==> config.mk <==
export PLATFORM = ihp-sg13g2
export DESIGN_NAME = dz_scan_ctrl
export DESIGN_NICKNAME = d
export VERILOG_FILES = /design/src/rtl/dz_pkg.sv /design/src/rtl/dz_glyph_rom.sv /design/src/rtl/dz_scan_ctrl.sv
export SDC_FILE = /design/constraint.sdc
export NUM_CORES = 1
export LEC_CHECK = 0
export BUFFER_PORTS_ARGS = -buffer_cell sg13g2_buf_4
export CAP_MARGIN = 5
export CORE_MARGIN = 22
export CORE_UTILIZATION = 45
export CTS_CLUSTER_DIAMETER = 30
export DETAILED_ROUTE_END_ITERATION = 8
export PLACE_DENSITY = 0.74
export SLEW_MARGIN = 20
export SYNTH_ARGS = -nofsm -noshare
export SYNTH_HDL_FRONTEND = slang
export SYNTH_SLANG_ARGS = --single-unit
export TNS_END_PERCENT = 5
==> constraint.sdc <==
create_clock -name clk_i -period 1.42 [get_ports clk_i]
set_input_delay 0.355 -clock clk_i [delete_from_list [all_inputs] [get_ports clk_i]]
set_output_delay 0.355 -clock clk_i [all_outputs]
set_load 0.03 [all_outputs]
==> src/rtl/dz_pkg.sv <==
// rtl/dz_pkg.sv - shared constants, glyph table and scan state type for the dot-matrix scanner
package dz_pkg;

    localparam logic [1:0] COLOR_OFF  = 2'b00;
    localparam logic [1:0] COLOR_RED  = 2'b01;
    localparam logic [1:0] COLOR_GRN  = 2'b10;
    localparam logic [1:0] COLOR_BOTH = 2'b11;

    localparam logic [7:0] ROW_IDLE    = 8'hFF;
    localparam logic [3:0] DIGIT_BLANK = 4'hF;

    // Row 0 is the top row; bit 7 is the leftmost column.
    localparam logic [7:0] GLYPH_TBL [0:9][0:7] = '{
        '{8'h3C, 8'h66, 8'h6E, 8'h76, 8'h66, 8'h66, 8'h3C, 8'h00},
        '{8'h18, 8'h38, 8'h18, 8'h18, 8'h18, 8'h18, 8'h7E, 8'h00},
        '{8'h3C, 8'h66, 8'h06, 8'h0C, 8'h30, 8'h60, 8'h7E, 8'h00},
        '{8'h3C, 8'h66, 8'h06, 8'h1C, 8'h06, 8'h66, 8'h3C, 8'h00},
        '{8'h0C, 8'h1C, 8'h3C, 8'h6C, 8'h7E, 8'h0C, 8'h0C, 8'h00},
        '{8'h7E, 8'h60, 8'h7C, 8'h06, 8'h06, 8'h66, 8'h3C, 8'h00},
        '{8'h3C, 8'h60, 8'h7C, 8'h66, 8'h66, 8'h66, 8'h3C, 8'h00},
        '{8'h7E, 8'h06, 8'h0C, 8'h18, 8'h30, 8'h30, 8'h30, 8'h00},
        '{8'h3C, 8'h66, 8'h66, 8'h3C, 8'h66, 8'h66, 8'h3C, 8'h00},
        '{8'h3C, 8'h66, 8'h66, 8'h3E, 8'h06, 8'h0C, 8'h38, 8'h00}
    };

    typedef enum logic {
        BLANK,
        DRIVE
    } dz_state_e;

endpackage

==> src/rtl/dz_glyph_rom.sv <==
// rtl/dz_glyph_rom.sv - combinational digit/row to column-pattern lookup, dark for non-digits
module dz_glyph_rom
    import dz_pkg::*;
(
    input  logic [3:0] digit_i,
    input  logic [2:0] row_idx_i,
    output logic [7:0] pattern_o
);

    always_comb begin
        pattern_o = 8'h00;
        if (digit_i <= 4'd9) begin
            pattern_o = GLYPH_TBL[digit_i][row_idx_i];
        end
    end

endmodule

==> src/rtl/dz_scan_ctrl.sv <==
// rtl/dz_scan_ctrl.sv - row-scan scheduler with per-slot blanking and frame-aligned digit swap
// Optional blinking of digit 0 is compiled in with DZ_BLINK_EN.
module dz_scan_ctrl
    import dz_pkg::*;
#(
    parameter int unsigned SCAN_DIV     = 125,
    parameter int unsigned BLANK_CYC    = 4,
    parameter int unsigned BLINK_FRAMES = 64
) (
    input  logic       clk_i,
    input  logic       rst_i,
    input  logic [3:0] digit_i,
    input  logic       digit_vld_i,
    input  logic [1:0] color_i,
    output logic [7:0] row_o,
    output logic [7:0] colr_o,
    output logic [7:0] colg_o,
    output logic       frame_start_o
);

    localparam int unsigned   SW              = $clog2(SCAN_DIV);
    localparam logic [SW-1:0] SLOT_LAST       = SW'(SCAN_DIV - 1);
    localparam logic [SW-1:0] SLOT_BLANK_LAST = SW'(BLANK_CYC - 1);

    logic [SW-1:0] slot_q, slot_d;
    logic [2:0]    row_idx_q, row_idx_d;
    dz_state_e     state_q, state_d;
    logic [3:0]    pending_q, pending_d;
    logic [3:0]    disp_q, disp_d;
    logic [7:0]    row_q, row_d;
    logic [7:0]    colr_q, colr_d;
    logic [7:0]    colg_q, colg_d;
    logic          frame_start_q, frame_start_d;
    logic          slot_end;
    logic          frame_end;
    logic          red_en;
    logic          grn_en;
    logic          blink_dark;
    logic [7:0]    glyph;

    dz_glyph_rom u_glyph_rom (
        .digit_i   (disp_q),
        .row_idx_i (row_idx_q),
        .pattern_o (glyph)
    );

    always_comb begin
        slot_end  = (slot_q == SLOT_LAST);
        frame_end = slot_end && (row_idx_q == 3'd7);
        slot_d    = slot_end ? '0 : slot_q + 1'b1;
        row_idx_d = slot_end ? row_idx_q + 3'd1 : row_idx_q;

        state_d = state_q;
        case (state_q)
            BLANK:   if (slot_q == SLOT_BLANK_LAST) state_d = DRIVE;
            DRIVE:   if (slot_end) state_d = BLANK;
            default: state_d = BLANK;
        endcase

        // A strobe landing exactly on the boundary bypasses pending so it is not lost for a frame.
        pending_d = digit_vld_i ? digit_i : pending_q;
        disp_d    = disp_q;
        if (frame_end) begin
            disp_d = digit_vld_i ? digit_i : pending_q;
        end

        red_en = (color_i == COLOR_RED) || (color_i == COLOR_BOTH);
        grn_en = (color_i == COLOR_GRN) || (color_i == COLOR_BOTH);

        row_d         = ROW_IDLE;
        colr_d        = 8'h00;
        colg_d        = 8'h00;
        frame_start_d = frame_end;
        if (state_q == DRIVE) begin
            row_d = ~(8'b1 << row_idx_q);
            if (color_i != COLOR_OFF && !blink_dark) begin
                colr_d = red_en ? glyph : 8'h00;
                colg_d = grn_en ? glyph : 8'h00;
            end
        end
    end

    always_ff @(posedge clk_i or posedge rst_i) begin
        if (rst_i) begin
            slot_q        <= '0;
            row_idx_q     <= 3'd0;
            state_q       <= BLANK;
            pending_q     <= DIGIT_BLANK;
            disp_q        <= DIGIT_BLANK;
            row_q         <= ROW_IDLE;
            colr_q        <= 8'h00;
            colg_q        <= 8'h00;
            frame_start_q <= 1'b0;
        end else begin
            slot_q        <= slot_d;
            row_idx_q     <= row_idx_d;
            state_q       <= state_d;
            pending_q     <= pending_d;
            disp_q        <= disp_d;
            row_q         <= row_d;
            colr_q        <= colr_d;
            colg_q        <= colg_d;
            frame_start_q <= frame_start_d;
        end
    end

`ifdef DZ_BLINK_EN
    localparam int unsigned   BW         = $clog2(2 * BLINK_FRAMES);
    localparam logic [BW-1:0] BLINK_LAST = BW'(2 * BLINK_FRAMES - 1);
    localparam logic [BW-1:0] BLINK_HALF = BW'(BLINK_FRAMES);

    logic [BW-1:0] blink_cnt_q, blink_cnt_d;

    // Restarting on every digit change makes a freshly shown 0 always begin in its lit half.
    always_comb begin
        blink_cnt_d = blink_cnt_q;
        if (disp_d != disp_q) begin
            blink_cnt_d = '0;
        end else if (frame_end) begin
            blink_cnt_d = (blink_cnt_q == BLINK_LAST) ? '0 : blink_cnt_q + 1'b1;
        end
    end

    always_ff @(posedge clk_i or posedge rst_i) begin
        if (rst_i) begin
            blink_cnt_q <= '0;
        end else begin
            blink_cnt_q <= blink_cnt_d;
        end
    end

    assign blink_dark = (disp_q == 4'd0) && (blink_cnt_q >= BLINK_HALF);
`else
    // BLINK_FRAMES only matters when blinking is compiled in.
    if (BLINK_FRAMES < 1) begin : g_blink_frames_unused
    end

    assign blink_dark = 1'b0;
`endif

    assign row_o         = row_q;
    assign colr_o        = colr_q;
    assign colg_o        = colg_q;
    assign frame_start_o = frame_start_q;

endmodule

==> key figures, run 1 <==
Cells and area
  • Layout fillers: 578
  • Register area: 0.00196 mm^2
  • Fin area: 0.00496 mm^2
  • N_diodes: 0
  • Area Overhead vs Synth: 9.84%
  • Layout cell share with drive strength beyond 1: 0.175
  • Multi-input gate area: 0.00206 mm^2
  • Final net count: 348

Die
  • Core outline area: 0.00981 mm^2
  • Rows: 26
  • Die width: 144 um
  • Die ar.: 0.0208 mm^2
  • Starting density of the core: 0.460
  • I/O pin total: 34
  • Tap cells: 0
  • Die height: 144 um

GRT
  • GRT Metal2 Usage: 0.127
  • First-pass GRT wire length: 13100 um
  • Layer with the highest usage: Metal2
  • Metal4 Use GR: 0.00110
  • Initial antenna violation count: 0
  • Metal3 usage: 0.0895
  • Grt total ovfl: 0
  • Largest net degree at the start of global routing: 9
  • Vias in the first global route: 2212
  • GRT Overall Usage: 0.0533

Route
  • Final WL: 8080 um
  • DRT iter0 DRCs: 187
  • Via count: 2154
  • Drt drc: 0
  • Router iterations before antenna repair: 4
  • Detail Route Antenna Nets: 0
  • Via-per-instance ratio: 6.39
  • Routed WL per cell: 24.0 um

Hold path
  • Hold Startpoint: digit_i[2]
  • Min-delay worst type: input port to flop

Power and ir drop
  • P_sw: 368 uW
  • Power Total: 2.22 mW
  • Pwr/cell area: 447 mW/mm^2
  • Max VDD drop: 0.00666 V
  • Leakage: 327 nW
  • Switching share of total power: 0.166
  • Sequential Power Share: 0.696
  • P_int: 1.85 mW
  • Gate power share: 0.093
  • Clock network fraction of total power: 0.211

Setup path
  • Highest-delay cell along the critical path: dfrbpq_1
  • Reg2reg start: row_idx_q[0]$_DFFE_PP0P_
  • Worst Setup Start Kind: flop
  • Critical path type: flop to flop
  • Setup crit start: row_idx_q[0]$_DFFE_PP0P_
  • Critical path, cell by cell: buf_2 -> buf_1 -> nand2b_1 -> nand2_1 -> o21ai_1 -> a221oi_1 -> nor3_1
  • WP data arrival: 1.32 ns
  • Crit-path max FO: 8
  • Crit-path max cell delay: 0.25 ns
  • CP endpoint kind: flop
  • Critical Path RT: 1.51 ns

Timing
  • Max Clock Freq: 814 MHz
  • Final setup fails: 0
  • Final Skew: 0.00568 ns
  • RSZ-0062 raised after global routing: no
  • Crit path time final: 1.23 ns
  • Max-fanout violation count: 0
  • Fin. Hold Viols: 0
  • Final setup margin: 0.191 ns
  • Slew margin rel.: 0.906
  • Pin slew with the least headroom to its limit: 0.236 ns
  • Final Slew Violations: 0
  • Setup_tns: 0 ns
  • Final Cycle Share: 0.866

Clock tree
  • Clock Latency Late Sink: 0.22 ns
  • TritonCTS Sinks: 40
  • Post-CTS sizing: 0
  • TritonCTS clock tree: done
  • Inserted Clock Buffers: 9
  • CTS hold repair buffers: 0
  • Clock slew at reported path FFs: 0.04 ns
  • Clock Root Buffer: buf_4
  • H-tree level count: 3
  • Clock buffer depth: 2
  • Setup bufs post-CTS: 0

Status
  • Status: completed

Synth
  • Simple-Gate Fraction of Synth Area: 0.265
  • Main combinational cell family by area after synthesis: simple AND/OR/NAND/NOR gates
  • Post-synth top area cell: dfrbpq_1
  • Avg Cell Area, Syn: 15.8 um^2
  • Sequential share of the synthesized area: 0.434
  • Synth Instances: 285
  • Synth cell types: 36
  • Post-synthesis register bit count: 40
  • Mux cell area share after synthesis: 0.0201
  • Synthesized area: 0.00452 mm^2
  • Ys Warns: 1
  • Compound-Gate Fraction of Synth Area: 0.139
  • Top_reg_cell synth: dfrbpq_1
  • Synth top area share: 0.434
  • Top cells by area, synth: dfrbpq_1, buf_8, a21oi_1
  • Post-synthesis xor/xnor area fraction: 0.0321

Place
  • HPWL Detailed: 6380 um
  • Placer Congestion: 0.543
  • Post-placement cell area: 0.00483 mm^2
  • I/O Buffers: 29
  • Dpl ws: 0.210 ns

Run
  • Maxcap violations: 0
area by class of cell:
class / count / share of cell area
Multi-Input combinational cell: 203 / 0.416
Sequential cell: 40 / 0.395
Timing Repair Buffer: 63 / 0.138
Clock buffer: 9 / 0.0263
Inverter: 18 / 0.0198
Tie cell: 4 / 0.00585
layer usage:
layer   routed length (um)  share of wire
Metal2                3900           0.48
Metal3                3720           0.46
Metal4                 431          0.053
Metal5                  25         0.0031
critical path, delay by kind of cell (launching register included):
kind | cells | cell delay (ns)
AND/OR/NAND/NOR | 3 | 0.24
buffers and inverters | 2 | 0.32
AO/OA/AOI/OAI | 2 | 0.29
flip-flops | 1 | 0.25
power groups by stage:
stage,logic (mW),registers (mW),clock network [mW]
after floorplan,0.156,1.57,0
after global placement,0.202,1.56,0
after detailed placement,0.204,1.56,0
after CTS,0.205,1.54,0.482
after global routing,0.223,1.55,0.514
final,0.206,1.55,0.467
kinds of logic after synthesis:
family | Yosys count
multiplexers | 5
AO/OA/AOI/OAI | 60
XOR/XNOR | 10
flip-flops | 40
AND/OR/NAND/NOR | 128
buffers and inverters | 41
other | 1
flip-flops by register name (all words and copies together) (netlist names):
name	count
slot_q	7
disp_q	4
row_o	8
state_q	1
row_idx_q	3
frame_start_o	1
pending_q	4
colr_o	6
colg_o	6
stage by stage:
step	instances	hold slack [ns]	util
2_1_floorplan	288	0.280	-
3_3_place_gp	328	0.300	0.492
3_5_place_dp	328	0.297	0.492
4_1_cts	337	0.289	0.506
5_1_grt	337	0.281	0.506
6_report	337	0.298	0.506
cell usage after synthesis (all sizes together) (4+ instances only):
master  number
a21oi       23
buf         23
or2          4
nor2        24
nand3b       4
nand2       23
nand3        7
a21o         7
inv         18
a22oi        8
mux2         5
nor4         7
and2         9
nor2b       16
o21ai       14
xnor2        7
dfrbpq      40
a221oi       8
nor3         8
nand2b      18
worst paths after layout:
kind                                     endpoint  slack, ns  cells past startpoint
setup / recovery              colg_o[4]$_DFF_PP0_       0.19                      7
hold / removal             pending_q[2]$_DFF_PP1_       0.30                      2
setup reg to reg              colg_o[4]$_DFF_PP0_       0.19                      7
hold reg to reg            pending_q[2]$_DFF_PP1_       0.31                      2
max in group asynchronous     slot_q[3]$_DFF_PP0_       0.67                      4
min in group asynchronous     colr_o[3]$_DFF_PP0_       0.38                      2
cell usage in the layout, fill, tap and decap left out, drive strengths merged:
cell	Yosys	final
a21o	7	7
o21ai	14	14
nand3b	4	4
nand2b	18	18
nand2	23	23
inv	18	18
nor2	24	24
xnor2	7	7
a22oi	8	8
or3	1	1
nor2b	16	16
or2	4	4
a21oi	23	23
tielo	1	4
nor4	7	7
dfrbpq	40	40
nand3	7	7
and2	9	9
nand4	3	3
and3	2	2
mux2	5	5
and4	2	2
buf	23	72
a221oi	8	8
xor2	3	3
nor3	8	8
Power figures use the tool's default switching activity.
==> inputs of run 2 (changes only) <==
--- a/config.mk
+++ b/config.mk
@@ -5,7 +5,7 @@
 export SDC_FILE = /design/constraint.sdc
 export NUM_CORES = 1
 export LEC_CHECK = 0
-export BUFFER_PORTS_ARGS = -buffer_cell sg13g2_buf_4
+export BUFFER_PORTS_ARGS = -buffer_cell sg13g2_buf_2
 export CAP_MARGIN = 5
 export CORE_MARGIN = 22
 export CORE_UTILIZATION = 45
==> key figures, run 2 (same netlist as run 1, synthesis figures left out) <==
Status
  • Status: completed

Clock tree
  • Setup bufs post-CTS: 0 (unchanged)
  • Clock slew at reported path FFs: 0.04 ns (about the same)
  • Clock Latency Late Sink: 0.22 ns (about the same)
  • Clock buffer depth: 2 (unchanged)
  • Post-CTS sizing: 0 (unchanged)
  • H-tree level count: 3 (unchanged)
  • Inserted Clock Buffers: 9 (unchanged)
  • Clock Root Buffer: buf_4
  • TritonCTS clock tree: done
  • TritonCTS Sinks: 40 (unchanged)
  • CTS hold repair buffers: 0 (unchanged)

Die
  • Die height: 144 um (unchanged)
  • Die ar.: 0.0208 mm^2 (unchanged)
  • Rows: 26 (unchanged)
  • Starting density of the core: 0.460 (unchanged)
  • Tap cells: 0 (unchanged)
  • Die width: 144 um (unchanged)
  • Core outline area: 0.00981 mm^2 (unchanged)
  • I/O pin total: 34 (unchanged)

Cells and area
  • N_diodes: 0 (unchanged)
  • Max reg flops: 8 (unchanged)
  • Most common cell after layout, fill and taps aside: dfrbpq_1
  • Layout cell share with drive strength beyond 1: 0.165 (-0.0104)
  • Post-Layout Cell Count: 340 (+0.89%)
  • Final net count: 351 (+0.86%)
  • Commonest cells after routing, fill and taps aside: dfrbpq_1, buf_1, buf_2, nor2_1, a21oi_1
  • Area Overhead vs Synth: 7.47%

Place
  • Dpl ws: 0.197 ns (-0.0129 ns)
  • HPWL Detailed: 6260 um (-1.9%)
  • Inst Count DP: 331 (+0.91%)
  • Placer Congestion: 0.520 (-4.2%)
  • I/O Buffers: 29 (unchanged)

Timing
  • Slew margin rel.: 0.902 (-0.00331)
  • Crit path time final: 1.25 ns (+0.0244 ns)
  • Final Skew: 0.00281 ns (-0.00287 ns)
  • Max Clock Freq: 798 MHz (-1.9%)
  • Fin. Hold Viols: 0 (unchanged)
  • Final Slew Violations: 0 (unchanged)
  • Max-fanout violation count: 0 (unchanged)
  • Final Cycle Share: 0.883 (+0.0172)
  • Pin slew with the least headroom to its limit: 0.245 ns (+0.00830 ns)
  • Setup_tns: 0 ns (unchanged)
  • Final setup margin: 0.166 ns (-0.0244 ns)
  • RSZ-0062 raised after global routing: no
  • Final setup fails: 0 (unchanged)

Route
  • Drt drc: 0 (unchanged)
  • Wire length on Metal4: 333 um (-23%)
  • DRT iter0 DRCs: 138 (-26%)
  • Via count: 2112 (-1.9%)
  • Router iterations before antenna repair: 4 (unchanged)
  • Via-per-instance ratio: 6.21 (-2.8%)
  • Final WL: 7870 um (-2.6%)
  • WL Metal3: 3730 um (+0.21%)
  • DRT Metal2 WL: 3800 um (-2.4%)
  • Detail Route Antenna Nets: 0 (unchanged)
  • Routed WL per cell: 23.1 um (-3.5%)

Setup path
  • WP data arrival: 1.35 ns (+0.03 ns)
  • Worst Setup Start Kind: flop
  • Crit-path max FO: 8 (unchanged)
  • Critical path, cell by cell: buf_2 -> buf_1 -> buf_1 -> a21oi_1 -> a221oi_1 -> nor3_1
  • Critical Path RT: 1.52 ns (about the same)
  • CP endpoint kind: flop
  • Highest-delay cell along the critical path: dfrbpq_1
  • Crit-path max cell delay: 0.26 ns (about the same)
  • Top cell by count, worst path: buf_1
  • Critical path type: flop to flop

Run
  • Maxcap violations: 0 (unchanged)

GRT
  • Largest net degree at the start of global routing: 9 (unchanged)
  • First-pass GRT wire length: 12600 um (-3.6%)
  • Initial antenna violation count: 0 (unchanged)
  • Grt total ovfl: 0 (unchanged)
  • Vias in the first global route: 2129 (-3.8%)
  • GRT Overall Usage: 0.0519 (-0.00142)

Power and ir drop
  • Max VDD drop: 0.00467 V (-30%)
  • Pwr/cell area: 453 mW/mm^2 (+1.4%)
  • Leakage: 332 nW (+1.4%)
  • Power Total: 2.20 mW (-0.81%)

Hold path
  • Min-delay worst type: input port to flop
run 2: changes by cell type in the layout (fill, tap and decap cells not counted):
cell,before,now
buf_4,38,10
buf_8,0,2
buf_2,8,31
buf_1,26,32
run 2: routing by layer:
layer / part of all wire / track usage
Metal2: 0.48 / 0.124
Metal3: 0.47 / 0.0872
Metal4: 0.042 / 0.000440
Metal5: 0 / 0
run 2: final timing paths:
kind | slack (ns) | startpoint | end | cells after the start
setup / recovery | 0.17 | disp_q[1]$_DFFE_PP1P_ | colr_o[4]$_DFF_PP0_ | 6
min in group asynchronous | 0.50 | rst_i | slot_q[6]$_DFF_PP0_ | 2
hold / removal | 0.29 | digit_i[1] | pending_q[1]$_DFF_PP1_ | 2
max in group asynchronous | 0.64 | rst_i | slot_q[4]$_DFF_PP0_ | 3
hold reg to reg | 0.31 | pending_q[1]$_DFF_PP1_ | pending_q[1]$_DFF_PP1_ | 2
setup reg to reg | 0.17 | disp_q[1]$_DFFE_PP1P_ | colr_o[4]$_DFF_PP0_ | 6
run 2: through the flow:
stage	hold slack [ns]	utilization	area [um^2]
final	0.285	0.495	4850
after global placement	0.301	0.481	4720
after floorplan	0.280	-	4540
after CTS	0.277	0.495	4850
after detailed placement	0.296	0.481	4720
after global routing	0.280	0.495	4850
run 2: cell type report:
| type | count | area, um^2 |
|---|---|---|
| Fill cell | 575 | 4960 |
| Multi-Input combinational cell | 203 | 2060 |
| Sequential cell | 40 | 1960 |
| Timing Repair Buffer | 66 | 575 |
| Clock buffer | 9 | 131 |
| Inverter | 18 | 98.0 |
| Tie cell | 4 | 29.0 |
run 2: critical path: cells and delay by family (launching register included):
kind | cells | cell delay [ns]
buffers and inverters | 3 | 0.47
and+or+nand+nor | 1 | 0.10
AOI/OAI and AO/OA | 2 | 0.30
DFF | 1 | 0.26
run 2: power breakdown:
group / internal, mW / switching [mW]
Combinational: 0.0749 / 0.117
Clock: 0.232 / 0.231
Sequential: 1.53 / 0.0120
==> inputs of run 3 (changes only) <==
--- a/config.mk
+++ b/config.mk
@@ -8,12 +8,13 @@
 export BUFFER_PORTS_ARGS = -buffer_cell sg13g2_buf_2
 export CAP_MARGIN = 5
 export CORE_MARGIN = 22
-export CORE_UTILIZATION = 45
+export CORE_UTILIZATION = 55
 export CTS_CLUSTER_DIAMETER = 30
 export DETAILED_ROUTE_END_ITERATION = 8
-export PLACE_DENSITY = 0.74
+export PLACE_DENSITY = 0.87
 export SLEW_MARGIN = 20
 export SYNTH_ARGS = -nofsm -noshare
 export SYNTH_HDL_FRONTEND = slang
+export SYNTH_HIERARCHICAL = 1
 export SYNTH_SLANG_ARGS = --single-unit
 export TNS_END_PERCENT = 5
==> key figures, run 3 <==
Setup path
  • WP data arrival: 1.40 ns (+0.05 ns)
  • Critical path type: flop to flop
  • CP endpoint kind: flop
  • Critical Path RT: 1.53 ns (about the same)
  • Worst Setup Start Kind: flop
  • Crit-path max FO: 8 (unchanged)

Synth
  • Top_reg_cell synth: dfrbpq_1
  • Synth Instances: 272 (-4.6%)
  • Post-synth top area cell: dfrbpq_1
  • Synth cell count leaders: dfrbpq_1, inv_1, o21ai_1
  • Avg Cell Area, Syn: 16.1 um^2 (+1.7%)
  • Ys Warns: 4 (+3)
  • Sequential share of the synthesized area: 0.492 (+0.0580)
  • Top cells by area, synth: dfrbpq_1, o21ai_1, and2_1
  • Synthesized area: 0.00438 mm^2 (-3.0%)
  • Most frequent cell after synthesis: dfrbpq_1
  • Synth top area share: 0.492 (+0.0580)
  • Post-synthesis register bit count: 44 (+10%)
  • Synth cell types: 34 (-5.6%)

GRT
  • Initial antenna violation count: 0 (unchanged)
  • GRT Overall Usage: 0.0540 (+0.00215)
  • Grt total ovfl: 0 (unchanged)
  • Vias in the first global route: 1930 (-9.3%)
  • Largest net degree at the start of global routing: 9 (unchanged)
  • First-pass GRT wire length: 11000 um (-13%)

Timing
  • Max-fanout violation count: 0 (unchanged)
  • Final setup fails: 0 (unchanged)
  • Slew margin rel.: 0.872 (-0.0306)
  • Final Cycle Share: 0.905 (+0.0221)
  • Crit path time final: 1.28 ns (+0.0313 ns)
  • Final Slew Violations: 0 (unchanged)
  • Setup_tns: 0 ns (unchanged)
  • Max Clock Freq: 778 MHz (-2.4%)
  • Fin. Hold Viols: 0 (unchanged)
  • Pin slew with the least headroom to its limit: 0.321 ns (+0.0768 ns)
  • RSZ-0062 raised after global routing: no
  • Final Skew: 0.00475 ns (+0.00194 ns)

Die
  • Die height: 133 um (-7.6%)
  • Die width: 133 um (-7.6%)
  • Rows: 23 (-12%)
  • I/O pin total: 34 (unchanged)
  • Starting density of the core: 0.568 (+0.107)
  • Tap cells: 0 (unchanged)
  • Core outline area: 0.00772 mm^2 (-21%)
  • Die ar.: 0.0178 mm^2 (-15%)

Clock tree
  • TritonCTS clock tree: done
  • H-tree level count: 3 (unchanged)
  • Inserted Clock Buffers: 9 (unchanged)
  • Clock slew at reported path FFs: 0.04 ns (about the same)
  • Clock Latency Late Sink: 0.23 ns (about the same)
  • Setup bufs post-CTS: 0 (unchanged)
  • Clock Root Buffer: buf_4
  • TritonCTS Sinks: 44 (+10%)
  • Clock buffer depth: 2 (unchanged)

Cells and area
  • Final net count: 345 (-1.7%)
  • Register area: 0.00216 mm^2 (+10%)
  • Post-Layout Cell Count: 338 (-0.59%)
  • N_diodes: 0 (unchanged)
  • Most common cell after layout, fill and taps aside: dfrbpq_1
  • Multi-input gate area: 0.00182 mm^2 (-12%)
  • Layout fillers: 391 (-32%)
  • Commonest cells after routing, fill and taps aside: dfrbpq_1, buf_2, buf_1, inv_1, o21ai_1
  • Area Overhead vs Synth: 11.9%
  • Layout cell share with drive strength beyond 1: 0.163 (-0.00198)

Power and ir drop
  • P_int: 1.93 mW (+5.1%)
  • Clock network fraction of total power: 0.223 (+0.013)
  • Pwr/cell area: 454 mW/mm^2 (+0.14%)
  • P_sw: 294 uW (-18%)
  • Max VDD drop: 0.00602 V (+29%)
  • Switching share of total power: 0.132 (-0.0319)
  • Sequential Power Share: 0.750 (+0.048)
  • Leakage: 203 nW (-39%)
  • Gate power share: 0.027 (-0.060)

Route
  • DRT Metal2 WL: 3720 um (-2.3%)
  • Wire length on Metal4: 289 um (-13%)
  • Routed WL per cell: 20.6 um (-11%)
  • Drt drc: 0 (unchanged)
  • Final WL: 6960 um (-12%)
  • WL Metal3: 2950 um (-21%)
  • Router iterations before antenna repair: 4 (unchanged)
  • Via count: 2015 (-4.6%)
  • DRT iter0 DRCs: 197 (+43%)
  • Via-per-instance ratio: 5.96 (-4.0%)
  • Detail Route Antenna Nets: 0 (unchanged)

Run
  • Maxcap violations: 0 (unchanged)

Status
  • Status: completed

Place
  • Inst Count DP: 325 (-1.8%)
  • Placer Congestion: 0.511 (-1.7%)
  • HPWL Detailed: 5470 um (-13%)
  • I/O Buffers: 33 (+14%)

Hold path
  • Min-delay worst type: flop to flop
run 3: logic make-up (layout without fill, tap and decap cells):
logic type                Yosys count  count (layout)  synth area share
buffers and inverters              46             111            0.0907
DFF                                44              44             0.492
AOI/OAI and AO/OA                  54              54             0.122
and+or+nand+nor                   108             108             0.222
xor gates and xnor gates            8               8            0.0265
other                               1               2           0.00166
muxes                              11              11            0.0456
run 3: metal layers:
metal	GRT usage	vias up	share of wire
Metal1	-	1077	-
Metal4	0	0	0.042
Metal3	0.0821	76	0.42
Metal5	0	-	0
Metal2	0.142	862	0.53
run 3: repair_timing:
item,4_1_cts,5_1_grt
resized for setup,0,2
endpoints found under the setup margin,0,3
hold buffers,0,0
run 3: area by class of cell:
cell class                 count  share of cell area
sequential                    44               0.440
timing repair buffer          71               0.123
clock inverter                 4             0.00444
clock buffer                   9              0.0266
multi-input combinational    181               0.371
inverter                      27              0.0318
tie                            2             0.00296
run 3: critical path: stages, from the launching register on:
cell	delay [ns]
dfrbpq_1	0.19
inv_1	0.06
buf_1	0.15
buf_1	0.17
o21ai_1	0.10
a22oi_1	0.09
a22oi_1	0.08
a221oi_1	0.21
and2_1	0.12
run 3: through the flow:
| stage | cell area, um^2 | util | total power [mW] | hold WS, ns | worst slack [ns] |
|---|---|---|---|---|---|
| 5_1_grt | 4900 | 0.635 | 2.29 | 0.337 | 0.0210 |
| 2_1_floorplan | 4390 | - | 1.72 | 0.279 | 0.0894 |
| 3_3_place_gp | 4750 | 0.615 | 1.75 | 0.295 | 0.186 |
| 6_report | 4900 | 0.635 | 2.23 | 0.320 | 0.135 |
| 4_1_cts | 4900 | 0.635 | 2.24 | 0.324 | 0.133 |
| 3_5_place_dp | 4750 | 0.615 | 1.75 | 0.312 | 0.152 |
run 3: path summary, 6_finish.rpt:
check                      slack [ns]  cells past startpoint                   from                endpoint
max reg2reg                      0.14                      8  disp_q[0]$_DFFE_PP1P_     colr_o[4]$_DFF_PP0_
min in group asynchronous        0.46                      2                  rst_i  pending_q[1]$_DFF_PP1_
max in group asynchronous        0.65                      4                  rst_i     colg_o[7]$_DFF_PP0_
min reg2reg                      0.32                      1  disp_q[2]$_DFFE_PP1P_   disp_q[2]$_DFFE_PP1P_
min                              0.32                      1  disp_q[2]$_DFFE_PP1P_   disp_q[2]$_DFFE_PP1P_
max                              0.14                      8  disp_q[0]$_DFFE_PP1P_     colr_o[4]$_DFF_PP0_
run 3: power by group through the flow:
| stage | Clock [mW] | Sequential [mW] | Combinational (mW) |
|---|---|---|---|
| 6_report | 0.497 | 1.67 | 0.0596 |
| 4_1_cts | 0.512 | 1.67 | 0.0597 |
| 5_1_grt | 0.555 | 1.67 | 0.0640 |
| 3_5_place_dp | 0 | 1.69 | 0.0597 |
| 3_3_place_gp | 0 | 1.69 | 0.0579 |
| 2_1_floorplan | 0 | 1.70 | 0.0289 |
